[src/rtl/counter_thang_nam.sv]
// Month/year stage of the century clock: advances month and BCD year from the
// day rollover or manual pulses, and registers leap/days-in-month for the day counter.
module counter_thang_nam (
  input  logic        clk,
  input  logic        rst,
  input  logic        inc_auto,
  input  logic        inc_month_manual,
  input  logic        dec_month_manual,
  input  logic        inc_year_manual,
  input  logic        dec_year_manual,
  output logic [3:0]  month,
  output logic [15:0] year_bcd,
  output logic [5:0]  dim,
  output logic        leap,
  output logic        year_carry
);

  logic [3:0]  r_month;
  logic [15:0] r_year_bcd;
  logic [5:0]  r_dim;
  logic        r_leap;
  logic        r_year_carry;

  logic [3:0]  w_month_next;
  logic [15:0] w_year_next;
  logic [16:0] w_year_inc;
  logic [15:0] w_year_dec;
  logic        w_auto_year;
  logic        w_carry_next;
  logic        w_leap_cur;
  logic [5:0]  w_dim_cur;

  // Ripple increment across four BCD digits; bit 16 is the carry out of 9999.
  function automatic logic [16:0] bcd_inc(input logic [15:0] y);
    logic [15:0] r;
    logic        c;
    r = y;
    c = 1'b1;
    for (int i = 0; i < 4; i++) begin
      if (c) begin
        if (y[i*4 +: 4] == 4'd9) begin
          r[i*4 +: 4] = 4'd0;
        end else begin
          r[i*4 +: 4] = y[i*4 +: 4] + 4'd1;
          c = 1'b0;
        end
      end
    end
    return {c, r};
  endfunction

  function automatic logic [15:0] bcd_dec(input logic [15:0] y);
    logic [15:0] r;
    logic        b;
    r = y;
    b = 1'b1;
    for (int i = 0; i < 4; i++) begin
      if (b) begin
        if (y[i*4 +: 4] == 4'd0) begin
          r[i*4 +: 4] = 4'd9;
        end else begin
          r[i*4 +: 4] = y[i*4 +: 4] - 4'd1;
          b = 1'b0;
        end
      end
    end
    return r;
  endfunction

  // Divisibility by 4 of a two-digit BCD number: 10*T+O = 2*T + O (mod 4).
  function automatic logic bcd_mod4(input logic [3:0] t, input logic [3:0] o);
    if (!t[0]) return (o == 4'd0) || (o == 4'd4) || (o == 4'd8);
    else       return (o == 4'd2) || (o == 4'd6);
  endfunction

  function automatic logic [5:0] days_of(input logic [3:0] m, input logic lp);
    case (m)
      4'd2:                      return lp ? 6'd29 : 6'd28;
      4'd4, 4'd6, 4'd9, 4'd11:   return 6'd30;
      default:                   return 6'd31;
    endcase
  endfunction

  assign w_year_inc = bcd_inc(r_year_bcd);
  assign w_year_dec = bcd_dec(r_year_bcd);

  always_comb begin
    w_month_next = r_month;
    w_auto_year  = 1'b0;
    if (dec_month_manual) begin
      w_month_next = (r_month == 4'd1) ? 4'd12 : r_month - 4'd1;
    end else if (inc_month_manual) begin
      w_month_next = (r_month == 4'd12) ? 4'd1 : r_month + 4'd1;
    end else if (inc_auto) begin
      w_month_next = (r_month == 4'd12) ? 4'd1 : r_month + 4'd1;
      w_auto_year  = (r_month == 4'd12);
    end
  end

  // Only the auto step may report the century wrap; manual wraps stay silent.
  always_comb begin
    w_year_next  = r_year_bcd;
    w_carry_next = 1'b0;
    if (dec_year_manual) begin
      w_year_next = w_year_dec;
    end else if (inc_year_manual) begin
      w_year_next = w_year_inc[15:0];
    end else if (w_auto_year) begin
      w_year_next  = w_year_inc[15:0];
      w_carry_next = w_year_inc[16];
    end
  end

  always_comb begin
    if (r_year_bcd[7:0] != 8'h00) begin
      w_leap_cur = bcd_mod4(r_year_bcd[7:4], r_year_bcd[3:0]);
    end else begin
      w_leap_cur = bcd_mod4(r_year_bcd[15:12], r_year_bcd[11:8]);
    end
  end

  assign w_dim_cur = days_of(r_month, w_leap_cur);

  always_ff @(posedge clk) begin
    if (rst) begin
      r_month      <= 4'd1;
      r_year_bcd   <= 16'h2000;
      r_year_carry <= 1'b0;
      r_leap       <= 1'b1;
      r_dim        <= 6'd31;
    end else begin
      r_month      <= w_month_next;
      r_year_bcd   <= w_year_next;
      r_year_carry <= w_carry_next;
      r_leap       <= w_leap_cur;
      r_dim        <= w_dim_cur;
    end
  end

  assign month      = r_month;
  assign year_bcd   = r_year_bcd;
  assign dim        = r_dim;
  assign leap       = r_leap;
  assign year_carry = r_year_carry;

endmodule

[config.mk]
export PLATFORM = ihp-sg13g2
export DESIGN_NAME = counter_thang_nam
export DESIGN_NICKNAME = d
export VERILOG_FILES = /design/src/rtl/counter_thang_nam.sv
export SDC_FILE = /design/constraint.sdc
export NUM_CORES = 1
export LEC_CHECK = 0
export BUFFER_PORTS_ARGS = -buffer_cell sg13g2_buf_4
export CAP_MARGIN = 0
export CORE_ASPECT_RATIO = 1.1
export CORE_MARGIN = 25
export CORE_UTILIZATION = 44
export DETAILED_ROUTE_END_ITERATION = 6
export GPL_TIMING_DRIVEN = 0
export SETUP_SLACK_MARGIN = 0.1
export SLEW_MARGIN = 30
export SYNTH_ARGS = -nofsm -noshare
export SYNTH_HDL_FRONTEND = slang
export SYNTH_SLANG_ARGS = --single-unit
[constraint.sdc]
create_clock -name clk -period 2.1 [get_ports clk]
set_input_delay 0.105 -clock clk [delete_from_list [all_inputs] [get_ports clk]]
set_output_delay 0.105 -clock clk [all_outputs]
set_load 0.01 [all_outputs]
### Yosys cells after proc, flatten, opt, wreduce, memory -nomap -nowiden

Index checks and enable logic that the tools add are counted.

* add/subtract/negate cells: 10
* multipliers: 0
* divide/modulo/power cells: 0
* order comparisons: 0
* equality and inequality tests: 22
* shift operators: 0
* multiplexer cells: 41
* bitwise operators: 2
* reduce and logical (&&, ||, !) cells: 18

Operators with widths (count)
* $mux 4: 19
* $mux 16: 3
* $eq 4x4->1 const B: 9
* $eq 4x3->1 const B: 6
* $add 4x1->4 const B: 5
* $sub 4x1->4 const B: 5
* $mux 1: 18
* $logic_not 4->1: 4
* $eq 4x2->1 const B: 3
* $reduce_bool 8->1: 1
* $logic_or 1x1->1: 6
* $ne 2x1->1 const B: 3
* $reduce_and 2->1: 3
* $reduce_bool 3->1: 2
* $reduce_or 5->1: 1
* $eq 4x1->1 const B: 1
* $pmux 2 s2: 1
* $reduce_or 4->1: 1
* $not 1->1: 2

* register bits after elaboration: 28
* latch bits: 0
* bits in writable memories: 0
* ROM bits: 0
* input bits: 7
* output and inout port bits: 28
* word-level logic and storage cells: 101
* memories kept: 0

### Longest topological paths before layout

Gate-level depths: netlist (run 1).

* depth in word-level cells: 8
* mapped depth: 7
* depth with buffers taken out: 5

### Worst setup path before layout (run 1)

OpenSTA, ideal clock, no wires.

* path kind: flip-flop to flip-flop
* start: register r_month[2] (netlist: month[2])
* end: register r_year_bcd[15] (netlist: year_bcd[15])
* setup time: 0.118 ns
* arrival time: 1.268 ns
* data required time: 1.982 ns
* path slack: 0.714 ns
* cell stages (with the launch flop): 7
* path buffers: 1
* clock period less this slack: 1.386 ns
* path through: dfrbpq_1 nor2b_2 nand4_1 a221oi_1 buf_2 nand3_1 mux2_1

* word-level cells in the longest chain between the ends: 6

RTL lines
* start: declaration: line 18 `logic [3:0] r_month;`
* start signal: assignment: line 132 `r_month <= w_month_next;`
* $eq 4x4->1: line 96 `w_auto_year = (r_month == 4'd12);`
* $mux 1: line 94 `end else if (inc_auto) begin`
* $mux 1: line 92 `end else if (inc_month_manual) begin`
* $mux 1: line 90 `if (dec_month_manual) begin`
* $reduce_bool 3->1 (no line)
* $reduce_and 2->1 (no line)
* end signal: assignment: line 133 `r_year_bcd <= w_year_next;`
* end: declaration: line 19 `logic [15:0] r_year_bcd;`

Every way passes these cells.
A chain may end at the register's enable or synchronous reset.

### Worst setup path in the final report (run 1)

* start: register r_month[2] (netlist: month[2])
* end: register r_year_bcd[13] (netlist: year_bcd[13])

The elaborated chain is that of the path after synthesis.

==> results of run 1 <==
[where the power goes]
| group | switching, mW | internal [mW] |
|---|---|---|
| sequential | 0.0178 | 0.656 |
| combinational | 0.166 | 0.148 |
| clock | 0.100 | 0.0879 |
[how the worst min path moves through the flow]
stage,depth (start not counted),from,slack [ps],to
2_1_floorplan,0,dim[0]$_SDFF_PP1_,270,dim[0]
3_3_place_gp,1,dim[0]$_SDFF_PP1_,330,dim[0]
3_5_place_dp,1,dim[0]$_SDFF_PP1_,330,dim[0]
4_1_cts,4,rst,210,leap$_SDFF_PP1_
5_1_grt,4,rst,220,leap$_SDFF_PP1_
6_report,5,inc_year_manual,210,year_carry$_SDFF_PP0_
[per-stage QoR]
stage / area [um2] / utilization / hold slack (ps)
floorplan: 3582 / - / 272.3
global placement: 4003 / 0.5544 / 331.4
detailed placement: 4155 / 0.5755 / 331.5
CTS: 4228 / 0.5856 / 211.5
global route: 4228 / 0.5856 / 216.3
finish: 4228 / 0.5856 / 213.4
[cell families (layout without fill, tap and decap cells)]
logic type      after synthesis  in the layout  share of synthesized area
flops                        24             24                     0.3466
simple gates                121            121                     0.3241
mux                           8              8                    0.04279
xor+xnor                     10             10                    0.04279
other cells                   2             28                   0.004279
buf+inv                      34             89                    0.06846
compound gates               56             56                     0.1710
[layer usage]
metal   up-vias  part of all wire  track usage
Metal5        -                 0            0
Metal4        0             0.033            0
Metal3       51              0.41      0.07818
Metal2      880              0.56       0.1514
Metal1     1032                 -            -
[flip-flops by register name, indices dropped and copies added, names as in the netlist]
| name | count |
|---|---|
| year_bcd | 16 |
| dim | 2 |
| month | 4 |
| leap | 1 |
| year_carry | 1 |
[worst max-delay path, stage by stage (launching register included)]
cell	delay, ps
dfrbpq_1	190
buf_1	150
nor2b_2	180
nand4_1	300
a221oi_1	210
buf_2	160
nand3_1	230
mux2_1	200
[area by class of cell]
cell class | instances | area (um2) | share of cell area
Buffer | 25 | 183.3 | 0.04335
Clock buffer | 5 | 72.58 | 0.01717
Inverter | 9 | 48.99 | 0.01159
Multi-Input combinational cell | 195 | 1970 | 0.4661
Sequential cell | 24 | 1176 | 0.2781
Tie cell | 28 | 203.2 | 0.04807
Timing Repair Buffer | 50 | 573.4 | 0.1356
[synthesized netlist by cell type (3+ instances only)]
| cell | number | area, um2 |
|---|---|---|
| buf_1 | 24 | 174.2 |
| dfrbpq_1 | 24 | 1176 |
| nor2_1 | 22 | 159.7 |
| nor2b_1 | 20 | 181.4 |
| a21oi_1 | 18 | 163.3 |
| o21ai_1 | 17 | 154.2 |
| nand2b_1 | 15 | 136.1 |
| nand2_1 | 12 | 87.09 |
| a22oi_1 | 10 | 108.5 |
| nor3_1 | 10 | 90.72 |
| or2_1 | 10 | 90.72 |
| inv_1 | 9 | 48.99 |
| nand3_1 | 9 | 81.65 |
| xnor2_1 | 9 | 130.6 |
| a221oi_1 | 8 | 116.1 |
| mux2_1 | 8 | 145.2 |
| nand3b_1 | 6 | 76.20 |
| nor4_1 | 6 | 65.32 |
| a21o_1 | 3 | 38.10 |
| and2_1 | 3 | 27.22 |
| and3_1 | 3 | 38.10 |
==> impl_metrics.sql, run 1 <==
INSERT INTO impl_metrics (metric_group, metric, value, unit) VALUES
('yosys', 'ys_warn_count', '1', ''),
('drt', 'initialDrtViolationCount', '202', ''),
('floorplanning', 'fp.dieW', '133.7', 'um'),
('drt', 'post_drt_wl_per_cell', '22.03', 'um'),
('drt', 'wirelength', '7.401', 'mm'),
('clocking', 'tritoncts.num_buffers', '5', ''),
('sta', 'slew_headroom', '0.8194', ''),
('sta', 'worst_slack', '362.7', 'ps'),
('sta', 'finalCritPeriodShare', '0.8273', ''),
('yosys', 'post_synthesis_register_bit_count', '24', ''),
('floorplanning', 'effective_utilization_at_floorplan', '0.4700', ''),
('sta', 'timing_max_transition_violations_final', '0', ''),
('floorplanning', 'die_area', '19000', 'um2'),
('drt', 'drtAntennaViolNets', '0', ''),
('worst_hold_path', 'worstHoldPathType', 'primary input to flop', ''),
('floorplanning', 'core_area', '7220', 'um2'),
('yosys', 'commonest_register_cell_after_synthesis', 'dfrbpq_1', ''),
('sta', 'worst_slew_pin_slew', '452.9', 'ps'),
('drt', 'metal3WireLength', '3.014', 'mm'),
('clocking', 'latest_clock_arrival_within_the_worst_skew_pair', '200', 'ps'),
('drt', 'wl_metal2', '4.141', 'mm'),
('clocking', 'cts-resized-gates', '0', ''),
('finish', 'fillers', '426', ''),
('clocking', 'h_tree_lvl_count', '2', ''),
('yosys', 'synthCells', '255', ''),
('critical_path', 'r2r_start', 'month[2]$_SDFFE_PP0P_', ''),
('yosys', 'per_instance_average_area_after_synthesis', '13.31', 'um2'),
('placed_design', 'port_buffers', '29', ''),
('flow_run', 'timing.max_cap.violations', '0', ''),
('critical_path', 'endpoint_kind', 'flop', ''),
('global_route', 'first_global_vias', '1891', ''),
('finish', 'most-common-layout-cells', '45 x buf_1, 34 x buf_4, 27 x tiehi', ''),
('global_route', 'grt_pass1_wl', '11.81', 'mm'),
('finish', 'layout.cells.non_filler', '336', ''),
('critical_path', 'critical_path.reg2reg.endpoint', 'year_bcd[13]$_SDFFE_PP1P_', ''),
('critical_path', 'worstSetupStartpointType', 'flop', ''),
('clocking', 'cts-hold-fix-buffers', '0', ''),
('drt', 'drt_pass1_iterations', '6', ''),
('critical_path', 'criticalPathCategory', 'flop to flop', ''),
('drt', 'wl_metal4', '244', 'um'),
('yosys', 'synth_cell_types', '30', ''),
('placed_design', 'dpl_worst_slack', '326.4', 'ps'),
('placed_design', 'place.detailed.hpwl', '5.869', 'mm'),
('sta', 'drv_fanout', '0', ''),
('floorplanning', 'boundaryPins', '35', ''),
('drt', 'drc_viols', '0', ''),
('sta', 'max_freq', '575.6', 'MHz'),
('clocking', 'tritoncts', 'built', ''),
('floorplanning', 'rows', '23', ''),
('floorplanning', 'die_height', '142.1', 'um'),
('sta', 'setup_repair_after_global_routing_missed_its_margin', 'false', ''),
('critical_path', 'critical_path.endpoint', 'year_bcd[13]$_SDFFE_PP1P_', ''),
('yosys', 'mappedNetlistArea', '3393', 'um2'),
('sta', 'finalHoldViolCount', '0', ''),
('pwr', 'max-vdd-ir-drop', '0.001955', 'V'),
('outcome', 'outcome', 'finished clean', ''),
('critical_path', 'regToRegSetupSlack', '360', 'ps'),
('sta', 'worst_clock_skew', '2.481', 'ps'),
('finish', 'most_common_cell_after_layout_fill_and_taps_aside', 'buf_1', ''),
('finish', 'fin_nets', '345', ''),
('critical_path', 'crit_required', '2180', 'ps'),
('global_route', 'grt_antenna_before_repair', '0', ''),
('yosys', 'synth.yosys.seq_area_share', '0.3466', ''),
('clocking', 'cts_clock_pin_slew_for_the_worst_setup_and_hold_paths', '40', 'ps'),
('pwr', 'total_leakage_power', '205.0', 'nW'),
('placed_design', 'gpl.final_weighted_congestion', '0.4985', ''),
('global_route', 'globalRoute.totalOverflow', '0', ''),
('finish', 'area_growth', '24.60', '%'),
('finish', 'insertedDiodeCount', '0', ''),
('clocking', 'clock_tree.root_cell', 'buf_4', ''),
('clocking', 'cts.sink_count', '24', '');
(Power assumes the default switching activity.)
==> run 2, diff against run 1 <==
clock period = 1.79 ns   (was 2.1 ns; I/O delays follow)
==> run 2 against run 1 <==
Compared with the run above: final cell count grew 0.89%; via count shrank 0.10%; sequential power grew 17%; routed wire length grew 0.24%; non-clock buffer count grew 3; worst setup slack lost 100 ps; highest routed layer unchanged; clock power grew 16%; first-iteration DRC count shrank 8.4%; largest cell class unchanged; flip-flop and latch count is the same; die area is the same; combinational power grew 18%; critical endpoint unchanged.
==> impl_metrics.sql, run 2 (same netlist as run 1, synthesis figures left out) <==
INSERT INTO impl_metrics (metric_group, metric, value, unit) VALUES
('critical_path', 'ff2ff_path_depth', '9', ''),
('floorplanning', 'tap-cell-count', '0', ''),
('critical_path', 'critical_path.reg2reg.endpoint', 'year_bcd[13]$_SDFFE_PP1P_', ''),
('sta', 'worst_slew_pin_slew', '452.7', 'ps'),
('drt', 'drt_pass1_iterations', '4', ''),
('placed_design', 'gpl.final_weighted_congestion', '0.4985', ''),
('sta', 'timing_max_transition_violations_final', '0', ''),
('finish', 'area_growth', '25.56', '%'),
('global_route', 'globalRoute.totalOverflow', '0', ''),
('critical_path', 'regToRegSetupSlack', '260', 'ps'),
('global_route', 'global_route.usage.total', '0.05539', ''),
('clocking', 'latest_clock_arrival_within_the_worst_skew_pair', '190', 'ps'),
('worst_hold_path', 'worstHoldPathCells', '4', ''),
('floorplanning', 'die_area', '19000', 'um2'),
('worst_hold_path', 'worstHoldPathType', 'primary input to flop', ''),
('sta', 'setup_repair_after_global_routing_missed_its_margin', 'false', ''),
('pwr', 'p_per_area', '323.8', 'nW/um2'),
('global_route', 'grt_antenna_before_repair', '0', ''),
('floorplanning', 'core_area', '7220', 'um2'),
('floorplanning', 'boundaryPins', '35', ''),
('clocking', 'clock_path_buffers', '2', ''),
('drt', 'initialDrtViolationCount', '185', ''),
('sta', 'max_freq', '654.6', 'MHz'),
('critical_path', 'endpoint_kind', 'flop', ''),
('placed_design', 'place.detailed.hpwl', '5.869', 'mm'),
('drt', 'detailroute.via_count', '1961', ''),
('sta', 'slew_headroom', '0.8195', ''),
('finish', 'most_common_cell_after_layout_fill_and_taps_aside', 'buf_1', ''),
('placed_design', 'port_buffers', '29', ''),
('sta', 'final_critical_delay_including_setup_and_external_delays', '1528', 'ps'),
('critical_path', 'crit_required', '1860', 'ps'),
('finish', 'most-common-layout-cells', '45 x buf_1, 35 x buf_4, 27 x tiehi', ''),
('clocking', 'cts.sink_count', '24', ''),
('critical_path', 'slowest_delay', '190', 'ps'),
('finish', 'drive_above_1_share', '0.1150', ''),
('drt', 'viasPerCell', '5.785', ''),
('worst_hold_path', 'timing.hold.worst.start', 'rst', ''),
('floorplanning', 'die_height', '142.1', 'um'),
('drt', 'drtAntennaViolNets', '0', ''),
('finish', 'insertedDiodeCount', '0', ''),
('floorplanning', 'fp.dieW', '133.7', 'um'),
('critical_path', 'worstSetupPathDepth', '9', ''),
('outcome', 'outcome', 'finished clean', ''),
('clocking', 'cts_clock_pin_slew_for_the_worst_setup_and_hold_paths', '40', 'ps'),
('critical_path', 'r2r_start', 'month[2]$_SDFFE_PP0P_', ''),
('sta', 'finalCritPeriodShare', '0.8535', ''),
('drt', 'drc_viols', '0', ''),
('clocking', 'cts-hold-fix-buffers', '0', ''),
('sta', 'setup_tns', '0', 'ps'),
('pwr', 'max-vdd-ir-drop', '0.002292', 'V'),
('critical_path', 'worstSetupStartpointType', 'flop', ''),
('critical_path', 'crit_top_cell', 'buf_2', ''),
('critical_path', 'critical_path_fanouts_max', '8', ''),
('critical_path', 'criticalPathCategory', 'flop to flop', ''),
('critical_path', 'setup.worst_path.start', 'month[2]$_SDFFE_PP0P_', ''),
('critical_path', 'critical_path.top_delay_family', 'buffers and inverters', ''),
('clocking', 'tritoncts.num_buffers', '5', ''),
('finish', 'fin_nets', '348', ''),
('critical_path', 'critical_path.endpoint', 'year_bcd[13]$_SDFFE_PP1P_', ''),
('critical_path', 'critical_path.cell_chain', 'buf_1 -> nor2b_2 -> nand4_1 -> buf_2 -> a221oi_1 -> buf_2 -> nand3_1 -> buf_4 -> mux2_1', ''),
('global_route', 'grt_pass1_wl', '11.86', 'mm'),
('floorplanning', 'rows', '23', ''),
('sta', 'setup-violations-final', '0', ''),
('sta', 'drv_fanout', '0', ''),
('finish', 'largest_reg_flops', '16', ''),
('critical_path', 'worst-path-buf-inv', '4', ''),
('global_route', 'maximum_number_of_pins_on_one_net_before_global_route_repair', '9', ''),
('critical_path', 'worstPathArrival', '1600', 'ps'),
('pwr', 'total_leakage_power', '203.2', 'nW'),
('drt', 'wirelength', '7.419', 'mm'),
('sta', 'worst_clock_skew', '2.872', 'ps'),
('sta', 'timing.hold.ws', '203.7', 'ps'),
('floorplanning', 'effective_utilization_at_floorplan', '0.4700', ''),
('sta', 'finalHoldViolCount', '0', ''),
('global_route', 'first_global_vias', '1898', ''),
('clocking', 'h_tree_lvl_count', '2', ''),
('flow_run', 'timing.max_cap.violations', '0', ''),
('drt', 'post_drt_wl_per_cell', '21.88', 'um'),
('clocking', 'tritoncts', 'built', ''),
('finish', 'fillers', '425', ''),
('critical_path', 'worst_path_max_delay_cell', 'dfrbpq_1', ''),
('clocking', 'clock_tree.root_cell', 'buf_4', '');
[run 2: changes by cell type in the layout (fill, tap and decap cells not counted), sizes merged]
cell / previous run / this run
buf: 80 / 83
[run 2: worst min-delay path by stage]
stage / end / slack [ps]
after floorplan: dim[0] / 260
after global placement: dim[0] / 320
after detailed placement: dim[0] / 320
after CTS: leap$_SDFF_PP1_ / 200
after global routing: leap$_SDFF_PP1_ / 200
final: leap$_SDFF_PP1_ / 200
[run 2: timing repair]
action / in CTS / in global routing
pin swaps: 1 / 0
setup buffers: 2 / 1
resized for setup: 0 / 1
setup endpoints to repair: 4 / 5
[run 2: area by class of cell]
type	instances	area, um2	area share
Timing Repair Buffer	53	604.2	0.1418
Multi-Input combinational cell	195	1970	0.4625
Inverter	9	48.99	0.01150
Sequential cell	24	1176	0.2760
Tie cell	28	203.2	0.04770
Clock buffer	5	72.58	0.01704
Buffer	25	185.1	0.04344
[run 2: stage by stage]
stage	utilization	std cells	power, mW	instance area, um2	setup WS [ps]
after detailed placement	0.5755	331	1.166	4155	16.37
final	0.5901	339	1.380	4260	262.3
after floorplan	-	281	1.035	3582	404.0
after CTS	0.5878	338	1.392	4244	168.6
after global placement	0.5544	310	1.146	4003	76.24
after global routing	0.5901	339	1.459	4260	125.7
[run 2: power by group]
part / internal (mW) / switching, mW
sequential: 0.769 / 0.0207
combinational: 0.176 / 0.195
clock: 0.103 / 0.116
[run 2: worst reg2reg max path, delay by kind of cell (launching register included)]
family / cells / stage delay, ps
flops: 1 / 190
buf+inv: 4 / 550
compound gates: 1 / 140
mux: 1 / 140
simple gates: 3 / 390
[run 2: layer usage]
layer   vias to the layer above  wire (um)  GRT usage  part of all wire
Metal5                        -          0          0                 0
Metal4                        0        297          0             0.040
Metal3                       45       3044    0.07874              0.41
Metal2                      878       4077     0.1517              0.55
Metal1                     1038          -          -                 -
==> run 3, diff against run 2 <==
clock period = 1.9 ns   (was 1.79 ns; I/O delays follow)
==> run 3 against run 2 <==
Compared with the run above: sequential power is 5.7% lower; critical endpoint unchanged; core utilization down 0.15 points; flip-flop and latch count unchanged; final cell count decreased by 0.29%; global-route usage is essentially flat; highest routed layer unchanged.
==> impl_metrics.sql, run 3 (same netlist as run 1, synthesis figures left out) <==
INSERT INTO impl_metrics (metric_group, metric, value, unit) VALUES
('outcome', 'outcome', 'finished clean', ''),
('sta', 'timing_max_transition_violations_final', '0', ''),
('placed_design', 'post-place-cells', '331', ''),
('finish', 'insertedDiodeCount', '0', ''),
('drt', 'drt_pass1_iterations', '4', ''),
('floorplanning', 'die_height', '142.1', 'um'),
('placed_design', 'port_buffers', '29', ''),
('sta', 'worst_slew_pin_slew', '456.5', 'ps'),
('finish', 'most_common_cell_after_layout_fill_and_taps_aside', 'buf_1', ''),
('clocking', 'cts-resized-gates', '0', ''),
('clocking', 'cts.sink_count', '24', ''),
('floorplanning', 'effective_utilization_at_floorplan', '0.4700', ''),
('sta', 'worst_slack', '263.8', 'ps'),
('drt', 'wl_metal2', '4.132', 'mm'),
('floorplanning', 'fp.dieW', '133.7', 'um'),
('sta', 'drv_fanout', '0', ''),
('global_route', 'maximum_number_of_pins_on_one_net_before_global_route_repair', '9', ''),
('critical_path', 'worstSetupStartpointType', 'flop', ''),
('drt', 'wirelength', '7.409', 'mm'),
('global_route', 'global_route.usage.total', '0.05517', ''),
('clocking', 'tritoncts.num_buffers', '5', ''),
('clocking', 'clock_tree.root_cell', 'buf_4', ''),
('global_route', 'grt_pass1_wl', '11.81', 'mm'),
('finish', 'layout.cells.non_filler', '338', ''),
('critical_path', 'worst_path_max_delay_cell', 'nand3_1', ''),
('drt', 'drc_viols', '0', ''),
('sta', 'finalCritPeriodShare', '0.8612', ''),
('flow_run', 'timing.max_cap.violations', '0', ''),
('sta', 'worst_clock_skew', '3.429', 'ps'),
('sta', 'final_critical_delay_including_setup_and_external_delays', '1636', 'ps'),
('critical_path', 'critical_path.cell_chain', 'buf_1 -> nor2b_2 -> nand4_1 -> buf_4 -> a221oi_1 -> buf_2 -> nand3_1 -> mux2_1', ''),
('critical_path', 'critical_path_fanouts_max', '8', ''),
('drt', 'viasPerCell', '5.784', ''),
('clocking', 'latest_clock_arrival_within_the_worst_skew_pair', '200', 'ps'),
('drt', 'metal3WireLength', '3.032', 'mm'),
('finish', 'fin_nets', '347', ''),
('floorplanning', 'die_area', '19000', 'um2'),
('global_route', 'first_global_vias', '1891', ''),
('finish', 'layout.cell_area.non_filler', '4249', 'um2'),
('finish', 'largest_reg_flops', '16', ''),
('critical_path', 'crit_required', '1980', 'ps'),
('drt', 'wl_metal4', '244', 'um'),
('critical_path', 'worstPathArrival', '1710', 'ps'),
('finish', 'area_of_the_multi_input_gates', '1970', 'um2'),
('sta', 'setup_repair_after_global_routing_missed_its_margin', 'false', ''),
('sta', 'finalHoldViolCount', '0', ''),
('drt', 'initialDrtViolationCount', '198', ''),
('clocking', 'cts_clock_pin_slew_for_the_worst_setup_and_hold_paths', '40', 'ps'),
('pwr', 'total_leakage_power', '204.2', 'nW'),
('clocking', 'tritoncts', 'built', ''),
('floorplanning', 'tap-cell-count', '0', ''),
('sta', 'setup_tns', '0', 'ps'),
('floorplanning', 'boundaryPins', '35', ''),
('placed_design', 'dpl_cell_area', '4155', 'um2'),
('placed_design', 'dpl_worst_slack', '126.4', 'ps'),
('finish', 'drive_above_1_share', '0.1095', ''),
('sta', 'setup-violations-final', '0', ''),
('placed_design', 'gpl.final_weighted_congestion', '0.4985', ''),
('global_route', 'globalRoute.totalOverflow', '0', ''),
('sta', 'timing.hold.ws', '205.3', 'ps'),
('clocking', 'cts-hold-fix-buffers', '0', ''),
('finish', 'fillers', '423', ''),
('finish', 'area_growth', '25.24', '%'),
('placed_design', 'place.detailed.hpwl', '5.869', 'mm'),
('finish', 'layout.area.seq', '1176', 'um2'),
('floorplanning', 'core_area', '7220', 'um2'),
('clocking', 'h_tree_lvl_count', '2', ''),
('pwr', 'p_per_area', '305.6', 'nW/um2'),
('worst_hold_path', 'worstHoldPathType', 'primary input to flop', ''),
('global_route', 'grt_antenna_before_repair', '0', ''),
('critical_path', 'endpoint_kind', 'flop', ''),
('sta', 'slew_headroom', '0.8179', ''),
('drt', 'detailroute.via_count', '1955', ''),
('clocking', 'clock_path_buffers', '2', ''),
('finish', 'most-common-layout-cells', '46 x buf_1, 35 x buf_4, 27 x tiehi', ''),
('sta', 'max_freq', '611.2', 'MHz'),
('critical_path', 'criticalPathCategory', 'flop to flop', ''),
('clocking', 'postCtsSetupBuffers', '0', ''),
('drt', 'post_drt_wl_per_cell', '21.92', 'um'),
('critical_path', 'slowest_delay', '230', 'ps'),
('pwr', 'max-vdd-ir-drop', '0.002163', 'V'),
('drt', 'drtAntennaViolNets', '0', ''),
('floorplanning', 'rows', '23', '');
[run 3: changes by cell type in the layout (fill, tap and decap cells not counted)]
cell	delta
buf_2	-2
buf_1	+1
[run 3: power breakdown]
part / switching, mW / internal, mW
sequential: 0.0199 / 0.725
combinational: 0.183 / 0.164
clock: 0.109 / 0.0971
[run 3: worst paths after layout]
| kind | start | end | slack (ps) | cells after the start |
|---|---|---|---|---|
| setup / recovery | month[2]$_SDFFE_PP0P_ | year_bcd[13]$_SDFFE_PP1P_ | 260 | 8 |
| hold / removal | inc_year_manual | year_carry$_SDFF_PP0_ | 210 | 5 |
| setup reg to reg | month[2]$_SDFFE_PP0P_ | year_bcd[13]$_SDFFE_PP1P_ | 260 | 8 |
| hold reg to reg | year_bcd[3]$_SDFFE_PP0P_ | year_bcd[3]$_SDFFE_PP0P_ | 390 | 3 |
[run 3: area by class of cell]
type | instances | area share
multi-input combinational | 195 | 0.4637
sequential | 24 | 0.2767
timing repair buffer | 52 | 0.1401
tie | 28 | 0.04782
buffer | 25 | 0.04313
clock buffer | 5 | 0.01708
inverter | 9 | 0.01153
[run 3: per-stage QoR]
step / total power, mW / util
finish: 1.299 / 0.5886
global route: 1.373 / 0.5886
CTS: 1.311 / 0.5856
detailed placement: 1.099 / 0.5755
global placement: 1.079 / 0.5544
floorplan: 0.9754 / -
[run 3: worst max-delay path: cells and delay by family (launching register included)]
family / cells / cell delay [ps]
muxes: 1 / 200
and+or+nand+nor: 3 / 550
AOI/OAI and AO/OA: 1 / 140
buffers and inverters: 3 / 440
DFF: 1 / 190
[run 3: metal layers]
| layer | share of wire | GRT usage |
|---|---|---|
| Metal4 | 0.033 | 0 |
| Metal3 | 0.41 | 0.07818 |
| Metal2 | 0.56 | 0.1514 |
| Metal5 | 0 | 0 |
